The PDK used here is IHP SG13G2 with a modified .lib file: the timing, capacitance and power values were changed, while the .lef, .gds and wire RC files are unchanged. All results below are for the modified .lib, and differ from what the original PDK gives.

### src/rtl/fifo_pkg.sv
// Shared types, defaults and Gray-code helpers for the asynchronous FIFO.
package fifo_pkg;

  localparam int unsigned FIFO_DATASIZE = 32;
  localparam int unsigned FIFO_ADDRSIZE = 9;
  localparam int unsigned MAX_PTR_W     = 32;

  typedef logic [FIFO_ADDRSIZE:0] ptr_t;

  // Both helpers work at MAX_PTR_W; zero-extend narrower codes and truncate the result.
  function automatic logic [MAX_PTR_W-1:0] bin2gray(input logic [MAX_PTR_W-1:0] b);
    return b ^ (b >> 1);
  endfunction

  function automatic logic [MAX_PTR_W-1:0] gray2bin(input logic [MAX_PTR_W-1:0] g);
    logic [MAX_PTR_W-1:0] b;
    b[MAX_PTR_W-1] = g[MAX_PTR_W-1];
    for (int i = MAX_PTR_W - 2; i >= 0; i--) begin
      b[i] = b[i+1] ^ g[i];
    end
    return b;
  endfunction

endpackage

### src/rtl/fifo_gray_sync.sv
// Two-flop synchronizer for a Gray-coded pointer crossing into the local clock domain.
module fifo_gray_sync #(
  parameter int unsigned Width = 10
) (
  input  logic             clk,
  input  logic             rst_n,
  input  logic [Width-1:0] d,
  output logic [Width-1:0] q
);

  logic [Width-1:0] q1;

  always_ff @(posedge clk or negedge rst_n) begin
    if (!rst_n) begin
      q1 <= '0;
      q  <= '0;
    end else begin
      q1 <= d;
      q  <= q1;
    end
  end

endmodule

### src/rtl/fifo_rd_port.sv
// Read-side port of the async FIFO with a one-entry prefetch register on a valid/ready output.
// Optional almost-empty flag is built when FIFO_RD_AEMPTY_EN is defined.
module fifo_rd_port
  import fifo_pkg::*;
#(
  parameter int unsigned DATASIZE      = FIFO_DATASIZE,
  parameter int unsigned ADDRSIZE      = FIFO_ADDRSIZE,
  parameter int unsigned AEMPTY_THRESH = 4
) (
  input  logic                rclk,
  input  logic                rrst_n,
  input  logic [ADDRSIZE:0]   wptr,
  input  logic [DATASIZE-1:0] mem_rdata,
  output logic [ADDRSIZE-1:0] raddr,
  output logic [ADDRSIZE:0]   rptr,
  output logic                rempty,
  output logic                raempty,
  output logic [DATASIZE-1:0] rdata,
  output logic                rvalid,
  input  logic                rready
);

  if (ADDRSIZE + 1 > MAX_PTR_W) begin : g_bad_addrsize
    $error("fifo_rd_port: ADDRSIZE too large for Gray helpers");
  end
  if (AEMPTY_THRESH >= (1 << (ADDRSIZE + 1))) begin : g_bad_thresh
    $error("fifo_rd_port: AEMPTY_THRESH exceeds pointer range");
  end

  logic [ADDRSIZE:0] rq2_wptr;
  logic [ADDRSIZE:0] rbin;
  logic [ADDRSIZE:0] rbinnext;
  logic [ADDRSIZE:0] rgraynext;
  logic              rinc;

  fifo_gray_sync #(
    .Width(ADDRSIZE + 1)
  ) u_wptr_sync (
    .clk  (rclk),
    .rst_n(rrst_n),
    .d    (wptr),
    .q    (rq2_wptr)
  );

  // Pop from memory whenever there is a word and the prefetch slot is free or being emptied.
  always_comb begin
    rinc      = !rempty && (!rvalid || rready);
    rbinnext  = rbin + {{ADDRSIZE{1'b0}}, rinc};
    rgraynext = (ADDRSIZE + 1)'(bin2gray(MAX_PTR_W'(rbinnext)));
  end

  assign raddr = rbin[ADDRSIZE-1:0];

  always_ff @(posedge rclk or negedge rrst_n) begin
    if (!rrst_n) begin
      rbin   <= '0;
      rptr   <= '0;
      rempty <= 1'b1;
      rdata  <= '0;
      rvalid <= 1'b0;
    end else begin
      rbin   <= rbinnext;
      rptr   <= rgraynext;
      rempty <= (rgraynext == rq2_wptr);
      if (rinc) begin
        rdata  <= mem_rdata;
        rvalid <= 1'b1;
      end else if (rvalid && rready) begin
        rvalid <= 1'b0;
      end
    end
  end

`ifdef FIFO_RD_AEMPTY_EN
  logic [ADDRSIZE:0] wbin_s;
  logic [ADDRSIZE:0] rlevel;

  // Level counts words still in memory after this edge's pop; the prefetch word is excluded.
  always_comb begin
    wbin_s = (ADDRSIZE + 1)'(gray2bin(MAX_PTR_W'(rq2_wptr)));
    rlevel = wbin_s - rbinnext;
  end

  always_ff @(posedge rclk or negedge rrst_n) begin
    if (!rrst_n) begin
      raempty <= 1'b1;
    end else begin
      raempty <= (rlevel <= (ADDRSIZE + 1)'(AEMPTY_THRESH));
    end
  end
`else
  assign raempty = 1'b1;
`endif

endmodule

### config.mk
export PLATFORM = ihp-sg13g2
export DESIGN_NAME = fifo_rd_port
export DESIGN_NICKNAME = d
export VERILOG_FILES = /design/src/rtl/fifo_pkg.sv /design/src/rtl/fifo_gray_sync.sv /design/src/rtl/fifo_rd_port.sv
export SDC_FILE = /design/constraint.sdc
export NUM_CORES = 1
export LEC_CHECK = 0
export BUFFER_PORTS_ARGS = -buffer_cell sg13g2_buf_2
export CORE_MARGIN = 30
export CORE_UTILIZATION = 31
export CTS_CLUSTER_DIAMETER = 150
export DETAILED_ROUTE_END_ITERATION = 10
export HOLD_SLACK_MARGIN = 0.06
export LIB_FILES = /design/modified/sg13g2_stdcell_typ_1p20V_25C.lib
export MAX_ROUTING_LAYER = Metal4
export SETUP_SLACK_MARGIN = 0.4
export SLEW_MARGIN = 15
export SYNTH_ARGS = -nofsm -noshare
export SYNTH_HDL_FRONTEND = slang
export SYNTH_SLANG_ARGS = --single-unit
### constraint.sdc
create_clock -name rclk -period 1.73 [get_ports rclk]
set_input_delay 0.0865 -clock rclk [delete_from_list [all_inputs] [get_ports rclk]]
set_output_delay 0.0865 -clock rclk [all_outputs]
set_load 0.01 [all_outputs]
### ihp-sg13g2_excerpts/config.mk
# Excerpt of ihp-sg13g2/config.mk
# The design's config.mk overrides what is set with ?=.
export DONT_USE_CELLS += \
sg13g2_lgcp_1 \
sg13g2_sighold \
sg13g2_slgcp_1 \
sg13g2_dfrbp_2
export CORE_MARGIN ?= 17.5
export PLACE_DENSITY ?= 0.65
export MIN_ROUTING_LAYER    ?= Metal2
export MAX_ROUTING_LAYER    ?= Metal5
### ihp-sg13g2_excerpts/tech.lef
# Excerpt of ihp-sg13g2/lef/sg13g2_tech.lef
LAYER Metal1
  TYPE ROUTING ;
  DIRECTION HORIZONTAL ;
  PITCH 0.42 ;
  WIDTH 0.16 ;
END Metal1
LAYER Metal2
  TYPE ROUTING ;
  DIRECTION VERTICAL ;
  PITCH 0.48 ;
  WIDTH 0.20 ;
END Metal2
LAYER Metal3
  TYPE ROUTING ;
  DIRECTION HORIZONTAL ;
  PITCH 0.42 ;
  WIDTH 0.20 ;
END Metal3
LAYER Metal4
  TYPE ROUTING ;
  DIRECTION VERTICAL ;
  PITCH 0.48 ;
  WIDTH 0.20 ;
END Metal4
LAYER Metal5
  TYPE ROUTING ;
  DIRECTION HORIZONTAL ;
  PITCH 0.42 ;
  WIDTH 0.20 ;
END Metal5
# Excerpt of ihp-sg13g2/lef/sg13g2_stdcell.lef
SITE CoreSite
  CLASS CORE ;
  SIZE 0.48 BY 3.78 ;
END CoreSite
### ihp-sg13g2_excerpts/setRC.tcl
# Excerpt of ihp-sg13g2/setRC.tcl
# kohm/um and pF/um, for estimates until the routed wires are extracted.
set_layer_rc -layer Metal2 -resistance 2.53519E-03 -capacitance 1.69121E-04
set_layer_rc -layer Metal3 -resistance 1.54329E-03 -capacitance 1.82832E-04
set_layer_rc -layer Metal4 -resistance 6.31424E-04 -capacitance 1.66454E-04
set_layer_rc -layer Metal5 -resistance 6.84051E-04 -capacitance 8.57431E-05
set_wire_rc -signal -resistance 2.07259E-03 -capacitance 1.73072E-04
set_wire_rc -clock -resistance 2.48603E-03 -capacitance 1.44812E-04
### ihp-sg13g2_excerpts/modified/cells.lib
/* modified .lib: these are not the original PDK's values */
/* An excerpt, not the whole library; the values are the modified ones that the flow read. Cells:
   for some kinds of gate, the type with the most instances after synthesis (run 1). It also covers
   part of the worst setup path after synthesis (run 1). Some of that path's arcs have their delay
   table, with only the index points near the path's slews and loads. Where several tables fit an
   arc's edges, the slowest sets its delay; tables that set no delay on this path are left out. The
   other tables are samples, cut to their first index points. Other cells, attributes and tables are
   omitted. */
/* /design/modified/sg13g2_stdcell_typ_1p20V_25C.lib (modified) */
library (sg13g2_stdcell_typ_1p20V_25C) {
  delay_model : table_lookup;
  capacitive_load_unit (1,pf);
  leakage_power_unit : "1pW";
  time_unit : "1ns";
  voltage_unit : "1V";
  input_threshold_pct_fall : 50;
  input_threshold_pct_rise : 50;
  nom_voltage : 1.2;
  output_threshold_pct_fall : 50;
  output_threshold_pct_rise : 50;
  slew_lower_threshold_pct_fall : 20;
  slew_lower_threshold_pct_rise : 20;
  slew_upper_threshold_pct_fall : 80;
  slew_upper_threshold_pct_rise : 80;
  power_lut_template (POWER_7x7ds1) {
    variable_1 : input_transition_time;
    variable_2 : total_output_net_capacitance;
  }
  lu_table_template (TIMING_DELAY_7x7ds1) {
    variable_1 : input_net_transition;
    variable_2 : total_output_net_capacitance;
  }
  power_lut_template (passive_POWER_7x1ds1) {
    variable_1 : input_transition_time;
  }
  cell (sg13g2_a21oi_1) {
    area : 9.072;
    cell_leakage_power : 95.0159;
    pin (Y) {
      direction : "output";
      function : "!((A1*A2)+B1)";
      max_capacitance : 0.3;
      timing () {
        related_pin : "B1";
        timing_sense : negative_unate;
        timing_type : combinational;
        when : "(A1 * !A2)";
        cell_rise (TIMING_DELAY_7x7ds1) {
          index_1 ("0.0186, 0.0966");
          index_2 ("0.001, 0.0234");
          values ( \
            "0.0557573, 0.224131", \
            "0.0900575, 0.26853" \
          );
        }
      }
    }
    pin (A1) {
      direction : "input";
      capacitance : 0.00313448;
      rise_capacitance : 0.00310536;
      fall_capacitance : 0.0031636;
    }
    pin (A2) {
      direction : "input";
      capacitance : 0.00317147;
      rise_capacitance : 0.00321965;
      fall_capacitance : 0.00312329;
    }
    pin (B1) {
      direction : "input";
      capacitance : 0.00299342;
      rise_capacitance : 0.00306675;
      fall_capacitance : 0.0029201;
    }
  }
  cell (sg13g2_and4_1) {
    area : 14.5152;
    cell_leakage_power : 98.7408;
    pin (X) {
      direction : "output";
      function : "(A*B*C*D)";
      max_capacitance : 0.3;
      timing () {
        related_pin : "D";
        timing_sense : positive_unate;
        timing_type : combinational;
        cell_fall (TIMING_DELAY_7x7ds1) {
          index_1 ("0.0186, 0.0966");
          index_2 ("0.001, 0.0234");
          values ( \
            "0.0717373, 0.128506", \
            "0.109657, 0.166893" \
          );
        }
      }
    }
    pin (A) {
      direction : "input";
      capacitance : 0.0020854;
      rise_capacitance : 0.00207363;
      fall_capacitance : 0.00209716;
    }
    pin (B) {
      direction : "input";
      capacitance : 0.0021963;
      rise_capacitance : 0.00222663;
      fall_capacitance : 0.00216595;
    }
    pin (C) {
      direction : "input";
      capacitance : 0.00219225;
      rise_capacitance : 0.00223077;
      fall_capacitance : 0.00215372;
    }
    pin (D) {
      direction : "input";
      capacitance : 0.00219925;
      rise_capacitance : 0.00224609;
      fall_capacitance : 0.00215241;
    }
  }
  cell (sg13g2_buf_1) {
    area : 7.2576;
    cell_leakage_power : 95.9758;
    pin (X) {
      direction : "output";
      function : "A";
      max_capacitance : 0.3;
      timing () {
        related_pin : "A";
        timing_sense : positive_unate;
        timing_type : combinational;
        cell_rise (TIMING_DELAY_7x7ds1) {
          index_1 ("0.0186, 0.0966");
          index_2 ("0.001, 0.0234, 0.039");
          values ( \
            "0.055168, 0.128, 0.176369", \
            "0.0921015, 0.165643, 0.214091" \
          );
        }
      }
    }
    pin (A) {
      direction : "input";
      capacitance : 0.00203705;
      rise_capacitance : 0.00206346;
      fall_capacitance : 0.00201065;
    }
  }
  cell (sg13g2_dfrbpq_1) {
    area : 48.9888;
    cell_leakage_power : 336.941;
    pin (Q) {
      direction : "output";
      function : "IQ";
      max_capacitance : 0.3;
      timing () {
        related_pin : "CLK";
        timing_sense : non_unate;
        timing_type : rising_edge;
        cell_rise (TIMING_DELAY_7x7ds1) {
          index_1 ("0.0186, 0.0966");
          index_2 ("0.001, 0.0234, 0.039");
          values ( \
            "0.198516, 0.281376, 0.336387", \
            "0.246231, 0.329822, 0.38498" \
          );
        }
      }
    }
    pin (CLK) {
      direction : "input";
      capacitance : 0.00193878;
      rise_capacitance : 0.00207854;
      fall_capacitance : 0.00177571;
      internal_power () {
        rise_power (passive_POWER_7x1ds1) {
          index_1 ("0.0186, 0.0966");
          values ( \
            "0.0131457, 0.012686" \
          );
        }
      }
    }
    pin (D) {
      direction : "input";
      capacitance : 0.000993734;
      rise_capacitance : 0.000986671;
      fall_capacitance : 0.0010008;
    }
    pin (RESET_B) {
      direction : "input";
      capacitance : 0.00356066;
      rise_capacitance : 0.00356761;
      fall_capacitance : 0.00355487;
    }
    ff (IQ,IQN) {
      clear : "RESET_B'";
      clocked_on : "CLK";
      next_state : "D";
    }
  }
  cell (sg13g2_inv_1) {
    area : 5.4432;
    cell_leakage_power : 84.4243;
    pin (Y) {
      direction : "output";
      function : "!(A)";
      max_capacitance : 0.3;
      timing () {
        related_pin : "A";
        timing_sense : negative_unate;
        timing_type : combinational;
        cell_rise (TIMING_DELAY_7x7ds1) {
          index_1 ("0.0186, 0.0966, 0.174");
          index_2 ("0.001, 0.0234, 0.039");
          values ( \
            "0.0207703, 0.0857459, 0.129418", \
            "0.0402317, 0.128653, 0.174065", \
            "0.0499539, 0.16264, 0.213349" \
          );
        }
      }
    }
    pin (A) {
      direction : "input";
      capacitance : 0.00286745;
      rise_capacitance : 0.0029192;
      fall_capacitance : 0.00281571;
    }
  }
  cell (sg13g2_mux2_1) {
    area : 18.144;
    cell_leakage_power : 157.657;
    pin (X) {
      direction : "output";
      function : "(!S*A0)+(S*A1)";
      max_capacitance : 0.3;
      timing () {
        related_pin : "S";
        timing_sense : negative_unate;
        timing_type : combinational;
        when : "(A0 * !A1)";
        cell_fall (TIMING_DELAY_7x7ds1) {
          index_1 ("0.174, 0.3294");
          index_2 ("0.001, 0.0234");
          values ( \
            "0.226121, 0.303209", \
            "0.261825, 0.339023" \
          );
        }
      }
      internal_power () {
        related_pin : "S";
        rise_power (POWER_7x7ds1) {
          index_1 ("0.0186, 0.0966, 0.174");
          index_2 ("0.001, 0.0234, 0.039");
          values ( \
            "0.0107106, 0.0111597, 0.0111921", \
            "0.0106028, 0.0110291, 0.0110981", \
            "0.010566, 0.0109088, 0.0109815" \
          );
        }
      }
    }
    pin (A0) {
      direction : "input";
      capacitance : 0.00211322;
      rise_capacitance : 0.00214549;
      fall_capacitance : 0.00208094;
    }
    pin (A1) {
      direction : "input";
      capacitance : 0.0021923;
      rise_capacitance : 0.00222444;
      fall_capacitance : 0.00216016;
    }
    pin (S) {
      direction : "input";
      capacitance : 0.00383824;
      rise_capacitance : 0.00387341;
      fall_capacitance : 0.00380306;
    }
  }
  cell (sg13g2_nand2_1) {
    area : 7.2576;
    cell_leakage_power : 76.3709;
    pin (Y) {
      direction : "output";
      function : "!(A*B)";
      max_capacitance : 0.3;
      timing () {
        related_pin : "B";
        timing_sense : negative_unate;
        timing_type : combinational;
        cell_fall (TIMING_DELAY_7x7ds1) {
          index_1 ("0.0186, 0.0966, 0.174");
          index_2 ("0.001, 0.0234");
          values ( \
            "0.0283993, 0.103822", \
            "0.0483525, 0.133699", \
            "0.0599167, 0.159051" \
          );
        }
      }
    }
    pin (A) {
      direction : "input";
      capacitance : 0.0024819;
      rise_capacitance : 0.00251777;
      fall_capacitance : 0.00244603;
    }
    pin (B) {
      direction : "input";
      capacitance : 0.00256118;
      rise_capacitance : 0.00266259;
      fall_capacitance : 0.00245977;
    }
  }
  cell (sg13g2_nor2_1) {
    area : 7.2576;
    cell_leakage_power : 60.5342;
    pin (Y) {
      direction : "output";
      function : "!(A+B)";
      max_capacitance : 0.3;
    }
    pin (A) {
      direction : "input";
      capacitance : 0.00231092;
      rise_capacitance : 0.00228926;
      fall_capacitance : 0.00233258;
    }
    pin (B) {
      direction : "input";
      capacitance : 0.00221849;
      rise_capacitance : 0.00227451;
      fall_capacitance : 0.00216246;
    }
  }
  cell (sg13g2_nor4_2) {
    area : 21.7728;
    pin (Y) {
      direction : "output";
      function : "!(A+B+C+D)";
      max_capacitance : 0.6;
      timing () {
        related_pin : "C";
        timing_sense : negative_unate;
        timing_type : combinational;
        cell_rise (TIMING_DELAY_7x7ds1) {
          index_1 ("0.0966, 0.174");
          index_2 ("0.001, 0.0468");
          values ( \
            "0.116317, 0.396555", \
            "0.132391, 0.421086" \
          );
        }
      }
    }
    pin (A) {
      direction : "input";
      capacitance : 0.00437675;
      rise_capacitance : 0.00432619;
      fall_capacitance : 0.0044273;
    }
    pin (B) {
      direction : "input";
      capacitance : 0.00434504;
      rise_capacitance : 0.00433186;
      fall_capacitance : 0.00435822;
    }
    pin (C) {
      direction : "input";
      capacitance : 0.00431077;
      rise_capacitance : 0.00433211;
      fall_capacitance : 0.00428942;
    }
    pin (D) {
      direction : "input";
      capacitance : 0.00420582;
      rise_capacitance : 0.0043462;
      fall_capacitance : 0.00406544;
    }
  }
  cell (sg13g2_o21ai_1) {
    area : 9.072;
    cell_leakage_power : 103.845;
    pin (Y) {
      direction : "output";
      function : "!((A1+A2)*B1)";
      max_capacitance : 0.3;
      timing () {
        related_pin : "A1";
        timing_sense : negative_unate;
        timing_type : combinational;
        cell_rise (TIMING_DELAY_7x7ds1) {
          index_1 ("0.0186, 0.0966, 0.174");
          index_2 ("0.001, 0.0234");
          values ( \
            "0.0507995, 0.169957", \
            "0.0724647, 0.194584", \
            "0.0865518, 0.215661" \
          );
        }
      }
    }
    pin (A1) {
      direction : "input";
      capacitance : 0.00330412;
      rise_capacitance : 0.0033949;
      fall_capacitance : 0.00321334;
    }
    pin (A2) {
      direction : "input";
      capacitance : 0.00327379;
      rise_capacitance : 0.00345699;
      fall_capacitance : 0.00309059;
    }
    pin (B1) {
      direction : "input";
      capacitance : 0.00314544;
      rise_capacitance : 0.00323363;
      fall_capacitance : 0.00305725;
    }
  }
  cell (sg13g2_or4_1) {
    area : 14.5152;
    cell_leakage_power : 173.753;
    pin (X) {
      direction : "output";
      function : "(A+B+C+D)";
      max_capacitance : 0.3;
      timing () {
        related_pin : "A";
        timing_sense : positive_unate;
        timing_type : combinational;
        cell_rise (TIMING_DELAY_7x7ds1) {
          index_1 ("0.0186, 0.0966, 0.174");
          index_2 ("0.001, 0.0234, 0.039");
          values ( \
            "0.083762, 0.170117, 0.224906", \
            "0.137181, 0.223346, 0.278154", \
            "0.174095, 0.261791, 0.3164" \
          );
        }
      }
    }
    pin (A) {
      direction : "input";
      capacitance : 0.002769;
      rise_capacitance : 0.00278309;
      fall_capacitance : 0.00275491;
    }
    pin (B) {
      direction : "input";
      capacitance : 0.00267195;
      rise_capacitance : 0.00270951;
      fall_capacitance : 0.0026344;
    }
    pin (C) {
      direction : "input";
      capacitance : 0.0026369;
      rise_capacitance : 0.00269145;
      fall_capacitance : 0.00258236;
    }
    pin (D) {
      direction : "input";
      capacitance : 0.00254905;
      rise_capacitance : 0.00266063;
      fall_capacitance : 0.00243747;
    }
  }
  cell (sg13g2_tiehi) {
    area : 7.2576;
    cell_leakage_power : 77.8086;
    pin (L_HI) {
      direction : "output";
      function : "1";
    }
  }
  cell (sg13g2_xnor2_1) {
    area : 14.5152;
    cell_leakage_power : 222.034;
    pin (Y) {
      direction : "output";
      function : "!(A^B)";
      max_capacitance : 0.3;
      timing () {
        related_pin : "A";
        timing_sense : non_unate;
        timing_type : combinational;
        cell_rise (TIMING_DELAY_7x7ds1) {
          index_1 ("0.0186, 0.0966, 0.174");
          index_2 ("0.001, 0.0234, 0.039");
          values ( \
            "0.0756106, 0.259117, 0.384122", \
            "0.113894, 0.30383, 0.429342", \
            "0.137676, 0.34245, 0.469046" \
          );
        }
      }
      internal_power () {
        related_pin : "B";
        rise_power (POWER_7x7ds1) {
          index_1 ("0.0186, 0.0966, 0.174");
          index_2 ("0.001, 0.0234");
          values ( \
            "0.00668191, 0.00665414", \
            "0.00639867, 0.0065311", \
            "0.00640336, 0.00654281" \
          );
        }
      }
    }
    pin (A) {
      direction : "input";
      capacitance : 0.0059591;
      rise_capacitance : 0.00599428;
      fall_capacitance : 0.00592392;
    }
    pin (B) {
      direction : "input";
      capacitance : 0.00539361;
      rise_capacitance : 0.00541619;
      fall_capacitance : 0.00537103;
    }
  }
}
# results with the modified .lib
* Yosys cells after proc, flatten, opt, wreduce, memory -nomap -nowiden
Index checks and enable logic that the tools add are counted.
** Storage, ports and cells
- Register bits :: 74
- Bits of input ports :: 45
- Output and inout port bits :: 54
- Word-level logic and storage cells :: 18
** Operators by class
- Add/sub/neg operators :: 1
- Eq/ne operators :: 1
- Mux-type cells :: 2
- Bitwise operators :: 1
- Reduce and logical (&&, ||, !) cells :: 6
** Operators with widths (count)
- adder 10 x 1 -> 10 bit :: 1
- equality test 10 bit :: 1
- XOR 10 x 9 -> 10 bit :: 1
- logical AND 1 bit :: 2
- zero test 1 bit :: 2
- two-way mux 1 bit :: 2
- nonzero test 2 bit :: 1
- logical OR 1 bit :: 1

* Logic depth before layout (Yosys ltp)
Gate-level depths: netlist (run 1).
- Depth after elaboration :: 6
- Mapped depth :: 7
- Mapped depth without buffers :: 6

* Cells and area by module
A second synthesis (run 1) with hierarchy kept.
** Second synthesis, totals
- Cells, all modules :: 235
- Area, all modules :: 5546.5 sq um
** By module, submodules not included
- fifo_rd_port :: instances 1, cells each 215, area an instance 4566.7 sq um, seq. area each 2596.4 sq um
- fifo_gray_sync :: instances 1, cells each 20, area an instance 979.8 sq um, seq. area each 979.8 sq um

* Least setup slack after synthesis (run 1)
OpenSTA, ideal clock, no wires.
- Path kind :: register -> register
- From :: register rbin[1]
- To :: register rempty
- Library setup time :: 162 ps
- Arrival time :: 1152 ps
- Data required time :: 1568 ps
- Path slack :: 415 ps
- Stages on the path, launching flop included :: 7
- Buffers on the path :: 0
- Period minus slack after synthesis :: 1315 ps
- Cells stage by stage :: dfrbpq_1 nand2_1 nor4_2 mux2_1 and4_1 a21oi_1 nand4_1
** On the way
- Longest elaborated chain between the ends :: 3
** RTL lines
- start, declared :: line fifo_rd_port.sv:31 : logic [ADDRSIZE:0] rbin;
- start signal, assigned :: line fifo_rd_port.sv:62 : rbin <= rbinnext;
- adder 10 x 1 -> 10 bit :: line fifo_rd_port.sv:48 : rbinnext = rbin + {{ADDRSIZE{1'b0}}, rinc};
- XOR 10 x 9 -> 10 bit :: line fifo_pkg.sv:12 : return b ^ (b >> 1);
- equality test 10 bit :: line fifo_rd_port.sv:64 : rempty <= (rgraynext == rq2_wptr);
- end signal, assigned :: line fifo_rd_port.sv:64
- end, declared :: line fifo_rd_port.sv:16 : output logic rempty,
No other way between the ends.
A chain may end at the register's enable or synchronous reset.

* Final worst setup path (run 1)
- From :: register rbin[5]
- To :: register rempty
Same word-level chain as after synthesis.

* Cells and area after synthesis (run 1), for the excerpt's cell types
** Cells by type
- dfrbpq_1 :: count 73, area of all instances 3576.2 sq um
- mux2_1 :: count 34, area of all instances 616.9 sq um
- xnor2_1 :: count 23, area of all instances 333.8 sq um
- nand2_1 :: count 10, area of all instances 72.6 sq um
- nor2_1 :: count 9, area of all instances 65.3 sq um
- a21oi_1 :: count 8, area of all instances 72.6 sq um
- buf_1 :: count 7, area of all instances 50.8 sq um
- inv_1 :: count 7, area of all instances 38.1 sq um
- nor4_2 :: count 3, area of all instances 65.3 sq um
- o21ai_1 :: count 3, area of all instances 27.2 sq um
- and4_1 :: count 1, area of all instances 14.5 sq um
- or4_1 :: count 1, area of all instances 14.5 sq um
- tiehi :: count 1, area of all instances 7.3 sq um
- other types (20) :: count 47, area of all instances 615.0 sq um
- all cells :: count 227, area of all instances 5570.1 sq um

* Slew, load and delay along the worst setup path after synthesis (run 1)
OpenSTA, ideal clock, no wires.
** Start of the path
- Path kind :: register -> register
- Clock arrival at the launching flip-flop :: 0.0000 ns
** Arc by arc
- dfrbpq_1 :: arc CLK -> Q, transitions rise -> rise, slew at the input 0.0000 ns, output load 0.0277 pF, arc delay 0.2850 ns
- nand2_1 :: arc B -> Y, transitions rise -> fall, slew at the input 0.1529 ns, output load 0.0194 pF, arc delay 0.1352 ns
- nor4_2 :: arc C -> Y, transitions fall -> rise, slew at the input 0.1085 ns, output load 0.0248 pF, arc delay 0.2654 ns
- mux2_1 :: arc S -> X, transitions rise -> fall, slew at the input 0.2725 ns, output load 0.0022 pF, arc delay 0.2527 ns
- and4_1 :: arc D -> X, transitions fall -> fall, slew at the input 0.0394 ns, output load 0.0029 pF, arc delay 0.0867 ns
- a21oi_1 :: arc B1 -> Y, transitions fall -> rise, slew at the input 0.0232 ns, output load 0.0025 pF, arc delay 0.0691 ns
- nand4_1 :: arc A -> Y, transitions rise -> fall, slew at the input 0.0628 ns, output load 0.0010 pF, arc delay 0.0583 ns
** At the end point
- Arrival time :: 1.1524 ns
- Data required time :: 1.5676 ns
- Path slack :: 0.4152 ns

# results with the modified .lib
==> run summary, run 1 <==
Run status: finished with violations
Failing checks: fanout limit
Routed length on Metal3: 5.34 mm
WL/cell: 28.8 um
Cells after synthesis: 227
Setup repair after global routing missed its margin: yes
Number of global-route vias before repair: 2482
Worst hold stages: 0
Synth Net Count: 272
Max_cap viols: 0
Die width: 194 um
Cell Chain, Critical Path: buf_2 -> and3_1 -> nor3_1 -> a21oi_1 -> nand3_1 -> nor4_2 -> nand4_1
Final hold vios: 0
Most frequent cells in the layout: 102 x buf_2, 66 x dfrbpq_1, 51 x buf_1, 44 x dlygate4sd3_1, 34 x mux2_1
CTS tree: done
Clock power share: 0.186
Mean Syn Cell Area: 24.5 sq um
Initial Utilization: 0.316
Worst-Skew Late Latency: 0.35 ns
Total GRT Usage: 0.0614
CTS Root Buffer Type: buf_4
Std cell rows: 35
Endpoints failing setup: 0
Commonest non-fill, non-tap cell in the layout: buf_2
Largest family of logic cells by synthesized area: multiplexers
Max-fanout violation count: 1
Clock Path Buffers: 2
Compound-gate portion of the synthesized area: 0.0293
H-tree levels: 4
Metal2 wire length: 6.69 mm
Largest net degree at the start of global routing: 17
Vias per inst: 5.45
Drt initial violations: 74
Setup TNS: 0 ns
Worst EP required: 1.93 ns
Final period utilization: 0.733
Simple-gate share of the synthesized area: 0.0987
Post-synthesis cell type count: 33
Combinational share of power: 0.179
Port Buffers: 97
#FFs+latches synth: 73
First-pass GRT wire length: 17.8 mm
Via count: 2345
TritonCTS Buffers: 17
Dpl hpwl: 9.27 mm
Layout Skew: 0.00463 ns
Top Ports: 99
HP Class: reg2reg
Nets@finish: 470
Tap cell count: 0
Clk sinks: 73
Pint: 4.10 mW
Sequential power share: 0.635
Most used flip-flop cell after synthesis: dfrbpq_1
Cell Area, Placed: 6420 sq um
Actual slew at the worst max-slew pin: 0.338 ns
Pre-Repair DR Iteration Count: 4
Slew Viols, Final: 0
Total Wirelength: 12.4 mm
Worst-path maximum fanout: 8
Critical path arrival: 1.47 ns
Post-Synthesis Cell Area: 5570 sq um
Reg2Reg Depth: 7
Slowest stage delay, CP: 0.30 ns
Worst slew margin: 0.865
Antenna violations before repair: 0
XOR/XNOR Fraction of Synth Area: 0.0756
Placer Congestion: 0.684
HP Start: u_wptr_sync.q1[4]
CP max stage cell: dfrbpq_1
Die area: 37700 sq um
Fin area: 7820 sq um
Crit path from: rbin[5]
Mux cell area share after synthesis: 0.111
Psw: 0.930 mW
Drt drc: 0
Clock period minus worst slack: 1.27 ns
IR drop worst, VDD: 8.00 mV
Setup CP Type: reg2reg
Worst setup SP type: register
Height of the die: 194 um
Seq/Total Area, Yosys: 0.642
Clock transition at the registers of the reported paths: 0.04 ns
Post-DRT Antenna Nets: 0
Layout area overhead: 40.3%
CP Capture Type: register
Max Freq: 788 MHz
FF-to-FF Start: rbin[5]
PwrDens: 643 nW/um^2
Antenna Cells: 0
Core Footprint: 17700 sq um
DR WL Metal4: 369 um
Switching share of power: 0.185
Grt ovf: 0
Synth warn: 1
Fraction of final layout cells sized beyond drive strength 1: 0.321
P_leak: 842 nW
sequential cells by signal (all words and copies together) (netlist names):
register	flops
rdata	32
rbin	10
u_wptr_sync.q	10
rptr	9
u_wptr_sync.q1	10
rvalid	1
rempty	1
per-stage QoR:
| stage | utilization | hold WS, ns | power, mW | worst slack (ns) | std cells |
|---|---|---|---|---|---|
| after floorplan | - | 0.127 | 3.73 | 0.415 | 227 |
| final | 0.443 | 0.244 | 5.03 | 0.462 | 430 |
| after global placement | 0.364 | 0.195 | 3.97 | 0.333 | 335 |
| after global routing | 0.443 | 0.213 | 5.26 | 0.367 | 430 |
| after detailed placement | 0.364 | 0.195 | 3.98 | 0.275 | 335 |
| after CTS | 0.434 | 0.241 | 5.02 | 0.411 | 413 |
worst paths after layout:
kind / endpoint / slack [ns]
min in group asynchronous: rdata[2] / 0.40
setup reg to reg: rempty / 0.46
hold / removal: u_wptr_sync.q[4] / 0.24
hold reg to reg: u_wptr_sync.q[4] / 0.24
setup / recovery: rempty / 0.46
max in group asynchronous: u_wptr_sync.q[7] / 0.84
critical path, delay by kind of cell (launching register included):
family	cells	cell delay, ns
AND/OR/NAND/NOR	5	0.51
flip-flops	1	0.30
buffers and inverters	1	0.18
AO/OA/AOI/OAI	1	0.12
Yosys cell counts, types with 2 or more instances:
library cell,number,area (sq um)
a21oi_1,8,72.6
nand2_1,10,72.6
xor2_1,6,87.1
nor2_1,9,65.3
nor2b_1,2,18.1
o21ai_1,3,27.2
a221oi_1,2,29.0
nor3_2,2,32.7
buf_1,7,50.8
buf_16,2,90.7
nor3_1,7,63.5
inv_1,7,38.1
nand4_1,3,32.7
nand3_1,7,63.5
nor4_1,2,21.8
nand2b_1,2,18.1
mux2_1,34,617
a22oi_1,2,21.7
dfrbpq_1,73,3580
nor4_2,3,65.3
buf_8,2,47.2
xnor2_1,23,334
per-layer routing:
metal   vias to the layer above  global-route usage  part of all wire
Metal5                        -                   -                 0
Metal4                        0            0.000721             0.030
Metal3                       49              0.0719              0.43
Metal2                     1060               0.109              0.54
Metal1                     1236                   -                 -
power groups by stage:
stage	clock [mW]	sequential (mW)	combinational [mW]
after floorplan	0	3.23	0.500
after global placement	0	3.20	0.769
after detailed placement	0	3.21	0.762
after CTS	0.979	3.19	0.844
after global routing	1.04	3.21	1.01
final	0.936	3.19	0.902
final cells by class:
| cell class | instances | area (sq um) |
|---|---|---|
| Multi-Input combinational cell | 134 | 1760 |
| Inverter | 7 | 41.7 |
| Tie cell | 1 | 7.26 |
| Fill cell | 1035 | 9840 |
| Sequential cell | 73 | 3590 |
| Clock buffer | 24 | 443 |
| Timing Repair Buffer | 191 | 1980 |
cell families after synthesis:
kind of cell | count (synthesis)
buffers and inverters | 19
flip-flops | 73
multiplexers | 34
XOR/XNOR | 29
other | 1
AND/OR/NAND/NOR | 55
AO/OA/AOI/OAI | 16
repair_timing:
action	CTS	global route
endpoints found under the setup margin	3	12
gates resized for setup	4	10
endpoints found under the hold margin	47	0
hold buffers	44	0
pin swaps	3	9
setup buffers	10	17
Power figures use the tool's default switching activity.
==> run 2, diff against run 1 <==
==> constraint.sdc (replaced) <==
create_clock -name rclk -period 1.25 [get_ports rclk]
set_input_delay 0.0625 -clock rclk [delete_from_list [all_inputs] [get_ports rclk]]
set_output_delay 0.0625 -clock rclk [all_outputs]
set_load 0.01 [all_outputs]
# results with the modified .lib
==> run summary, run 2 (same netlist as run 1, synthesis figures left out) <==
Run status: finished with violations
Failing checks: fanout limit, setup timing
Height of the die: 194 um
Worst-Skew Late Latency: 0.36 ns
Std cell rows: 35
Final setup margin: -0.0610 ns
Setup repair after global routing missed its margin: yes
Largest net degree at the start of global routing: 17
Die area: 37700 sq um
Total GRT Usage: 0.0666
Final period utilization: 1.05
Critical path arrival: 1.49 ns
Setup CP Type: reg2reg
Tap cell count: 0
TritonCTS Buffers: 17
Hold_buf cts: 43
Vias per inst: 5.21
Actual slew at the worst max-slew pin: 0.226 ns
Slew Viols, Final: 0
Setup TNS: -0.0610 ns
CTS Root Buffer Type: buf_4
Nets@finish: 500
Layout area overhead: 63.6%
IR drop worst, VDD: 9.74 mV
Worst-path maximum fanout: 3
Most Crowded Layer GR: Metal2
Layout Skew: 0.00404 ns
Cells after DPL: 360
Worst slew margin: 0.910
Via count: 2440
CP max stage cell: dfrbpq_2
Commonest non-fill, non-tap cell in the layout: buf_2
Worst EP required: 1.43 ns
Core Footprint: 17700 sq um
Metal2 Usage GRT: 0.118
CP Capture Type: register
Largest delay share family, worst path: simple AND/OR/NAND/NOR gates
Placer Congestion: 0.717
First-pass GRT wire length: 19.2 mm
Dpl hpwl: 9.61 mm
Port Buffers: 97
Initial Utilization: 0.316
Drt drc: 0
CP bufs+invs: 1
Finished Layout Cells: 468
Max reg flops: 32
Top Ports: 99
Max_cap viols: 0
GR Layer Usage Metal3: 0.0781
Drt initial violations: 102
Worst setup SP type: register
Final hold vios: 0
Cell Chain, Critical Path: buf_1 -> xnor2_1 -> nand4_1 -> mux2_1 -> and4_1 -> a21oi_2 -> nand4_1
Post-DRT Antenna Nets: 0
Metal4 Track Usage GR: 0
Pre-Repair DR Iteration Count: 4
WL/cell: 28.7 um
Number of global-route vias before repair: 2640
P_leak: 779 nW
Clock Path Buffers: 2
Most frequent cells in the layout: 107 x buf_2, 59 x dfrbpq_1, 49 x buf_1, 43 x dlygate4sd3_1, 36 x buf_8
Total Wirelength: 13.4 mm
Clock period minus worst slack: 1.31 ns
Endpoints failing setup: 1
Die width: 194 um
H-tree levels: 4
PwrDens: 844 nW/um^2
Antenna Cells: 0
Finished Core Util: 0.516
Max Freq: 763 MHz
Max-fanout violation count: 1
Slowest stage delay, CP: 0.26 ns
Antenna violations before repair: 0
Fraction of final layout cells sized beyond drive strength 1: 0.427
CTS tree: done
HP Class: in2reg
Grt ovf: 0
Critical path's most frequent cell: nand4_1
Fill count: 903
Clk sinks: 73
Largest Register: rdata
Clock transition at the registers of the reported paths: 0.03 ns
## run 2: cell types whose count changed in the layout (fill, tap and decap cells not counted), moves of 5 or more
cell | previous run | this run
dfrbpq_1 | 66 | 59
dfrbpq_2 | 7 | 14
a21oi_2 | 0 | 5
a21oi_1 | 8 | 3
buf_2 | 102 | 107
buf_8 | 16 | 36
buf_16 | 0 | 16
## run 2: repair_timing
action | in CTS | in global routing
gates resized for setup | 70 | 48
endpoints found under the hold margin | 46 | 1
endpoints found under the setup margin | 61 | 71
pin swaps | 16 | 11
setup buffers | 22 | 11
## run 2: layout make-up
cell class	instances	area (sq um)	share of cell area
tie	1	7.26	0.000796
sequential	73	3600	0.395
timing repair buffer	221	3130	0.344
inverter	7	43.5	0.00478
multi-input combinational	134	1830	0.201
clock buffer	32	501	0.0549
## run 2: tightest hold or removal path, stage by stage
cell and delay [ns]:
buf_2 0.07, nand2b_2 0.08, buf_8 0.08, nand2_1 0.04
## run 2: final timing paths
check	start	end	slack (ns)	cells past startpoint
worst max-delay path	rbin[6]	rempty	-0.06	7
worst min-delay path	rready	rvalid	0.03	4
worst max register to register	rbin[6]	rempty	-0.06	7
worst min register to register	u_wptr_sync.q1[7]	u_wptr_sync.q[7]	0.25	0
max in group asynchronous	rrst_n	rdata[29]	0.46	4
min in group asynchronous	rrst_n	rdata[20]	0.37	2
## run 2: metrics by stage
stage | hold WS (ns) | instance area [sq um] | total power, mW | setup slack [ns]
floorplan | 0.103 | 5650 | 5.23 | -0.0173
global placement | 0.172 | 6650 | 5.57 | 0.0222
detailed placement | 0.170 | 6650 | 5.59 | -0.0547
CTS | 0.0305 | 8490 | 7.47 | -0.0165
global route | 0.00972 | 9120 | 8.01 | -0.160
finish | 0.0271 | 9120 | 7.69 | -0.0610
## run 2: layer usage
layer   wire length (um)  vias up
Metal5                 0        -
Metal4               137        0
Metal3              5920       32
Metal2              7360     1099
Metal1                 -     1309
## run 2: power breakdown
group,internal [mW],switching (mW)
Combinational,1.12,0.784
Sequential,4.28,0.132
Clock,0.834,0.541
Total,6.23,1.46
==> run 3, diff against run 2 <==
--- a/config.mk
+++ b/config.mk
@@ -13,6 +13,7 @@
 export HOLD_SLACK_MARGIN = 0.06
 export LIB_FILES = /design/modified/sg13g2_stdcell_typ_1p20V_25C.lib
 export MAX_ROUTING_LAYER = Metal4
+export REMOVE_ABC_BUFFERS = 1
 export SETUP_SLACK_MARGIN = 0.4
 export SLEW_MARGIN = 15
 export SYNTH_ARGS = -nofsm -noshare
# results with the modified .lib
==> run summary, run 3 (same netlist as run 1, synthesis figures left out) <==
Max Freq: 786 MHz
Endpoints failing setup: 1
Post-DRT Antenna Nets: 0
Placer Congestion: 0.745
Slowest stage delay, CP: 0.25 ns
Vias per inst: 5.42
Final hold vios: 0
Critical path's most frequent cell: nor4_2
Die area: 37700 sq um
Worst-Skew Late Latency: 0.36 ns
Fill count: 914
Critical path arrival: 1.47 ns
Core Footprint: 17700 sq um
Dpl hpwl: 9.62 mm
P_leak: 775 nW
Die width: 194 um
Tap cell count: 0
Worst slew margin: 0.904
Actual slew at the worst max-slew pin: 0.240 ns
Layout Skew: 0.00502 ns
Max_cap viols: 0
WL/cell: 29.7 um
Antenna violations before repair: 0
FF-to-FF Start: rvalid
Footprint of the multi-input gates: 1820 sq um
Failing checks: fanout limit, setup timing
Reg area: 3610 sq um
Final setup margin: -0.0220 ns
Std cell rows: 35
Layout area overhead: 63.3%
Initial Utilization: 0.316
Worst-path maximum fanout: 5
Number of global-route vias before repair: 2710
Pre-Repair DR Iteration Count: 4
Clock period minus worst slack: 1.27 ns
IR drop worst, VDD: 5.42 mV
Total GRT Usage: 0.0696
CP bufs+invs: 1
Setup TNS: -0.0220 ns
Most frequent cells in the layout: 101 x buf_2, 60 x buf_1, 53 x dfrbpq_1, 43 x dlygate4sd3_1, 42 x buf_8
Setup repair after global routing missed its margin: yes
Clock transition at the registers of the reported paths: 0.04 ns
First-pass GRT wire length: 20.1 mm
Total Wirelength: 14.1 mm
CP Capture Type: register
Largest delay share family, worst path: simple AND/OR/NAND/NOR gates
Grt ovf: 0
PwrDens: 858 nW/um^2
CTS Root Buffer Type: buf_4
Nets@finish: 514
Max reg flops: 32
Clock Path Buffers: 2
Antenna Cells: 0
Port Buffers: 97
Dpl ws: -0.0439 ns
Drt drc: 0
Height of the die: 194 um
CTS tree: done
Worst EP required: 1.45 ns
H-tree levels: 4
Setup CP Type: reg2reg
Run status: finished with violations
TritonCTS Buffers: 17
Worst setup SP type: register
Final period utilization: 1.02
Finished Core Util: 0.515
Clk sinks: 73
Cell Chain, Critical Path: nor2b_2 -> nor4_2 -> buf_1 -> a221oi_1 -> nand3_1 -> nor4_2 -> nand4_1
Crit path from: rvalid
Via count: 2568
Fraction of final layout cells sized beyond drive strength 1: 0.422
Top Ports: 99
CP max stage cell: dfrbpq_2
HP Class: in2async
Largest net degree at the start of global routing: 17
Max-fanout violation count: 1
Commonest non-fill, non-tap cell in the layout: buf_2
Slew Viols, Final: 0
Drt initial violations: 83
Largest Register: rdata
-- run 3: worst reg2reg max path, delay by kind of cell (launching register included) --
family / cells / stage delay (ns)
and+or+nand+nor: 5 / 0.59
DFF: 1 / 0.25
AOI/OAI and AO/OA: 1 / 0.17
buffers and inverters: 1 / 0.10
-- run 3: cell type report --
class                   instances  share of cell area
repair buffers                235               0.347
multi-input cells             134               0.200
tie cells                       1            0.000798
inverters                       7             0.00558
flip-flops and latches         73               0.397
clock buffers                  24              0.0487
-- run 3: through the flow --
stage | cells | hold WS [ns] | power [mW] | area, sq um
after global routing | 474 | 0.110 | 8.14 | 9100
after detailed placement | 361 | 0.170 | 5.57 | 6650
after CTS | 452 | 0.107 | 7.34 | 8370
after global placement | 361 | 0.171 | 5.56 | 6650
final | 474 | 0.108 | 7.81 | 9100
after floorplan | 215 | 0.103 | 5.02 | 5370
-- run 3: worst paths after layout --
check,slack (ns),endpoint,cells past startpoint
min in group rclk,0.12,rvalid,5
worst max register to register,-0.02,rempty,7
worst min-delay path,0.11,u_wptr_sync.q[5],2
worst min register to register,0.24,u_wptr_sync.q[8],0
worst max-delay path,-0.02,rempty,7
max in group asynchronous,0.74,rdata[30],2
-- run 3: layer usage --
| metal | wire, um | up-vias | part of all wire | global-route usage |
|---|---|---|---|---|
| Metal2 | 7350 | 1190 | 0.52 | 0.117 |
| Metal1 | - | 1322 | - | - |
| Metal4 | 303 | 0 | 0.022 | 0 |
| Metal3 | 6430 | 56 | 0.46 | 0.0867 |
| Metal5 | 0 | - | 0 | - |
-- run 3: report_power, final --
| group | internal [mW] | switching, mW |
|---|---|---|
| clock | 0.779 | 0.524 |
| combinational | 1.24 | 0.851 |
| sequential | 4.28 | 0.126 |
-- run 3: what timing repair did --
| item | CTS | global route |
|---|---|---|
| endpoints found under the hold margin | 44 | 0 |
| setup endpoints to repair | 62 | 74 |
| pin swaps | 20 | 12 |
| resized for setup | 62 | 60 |
| hold buffers | 43 | 0 |
| setup buffers | 24 | 22 |
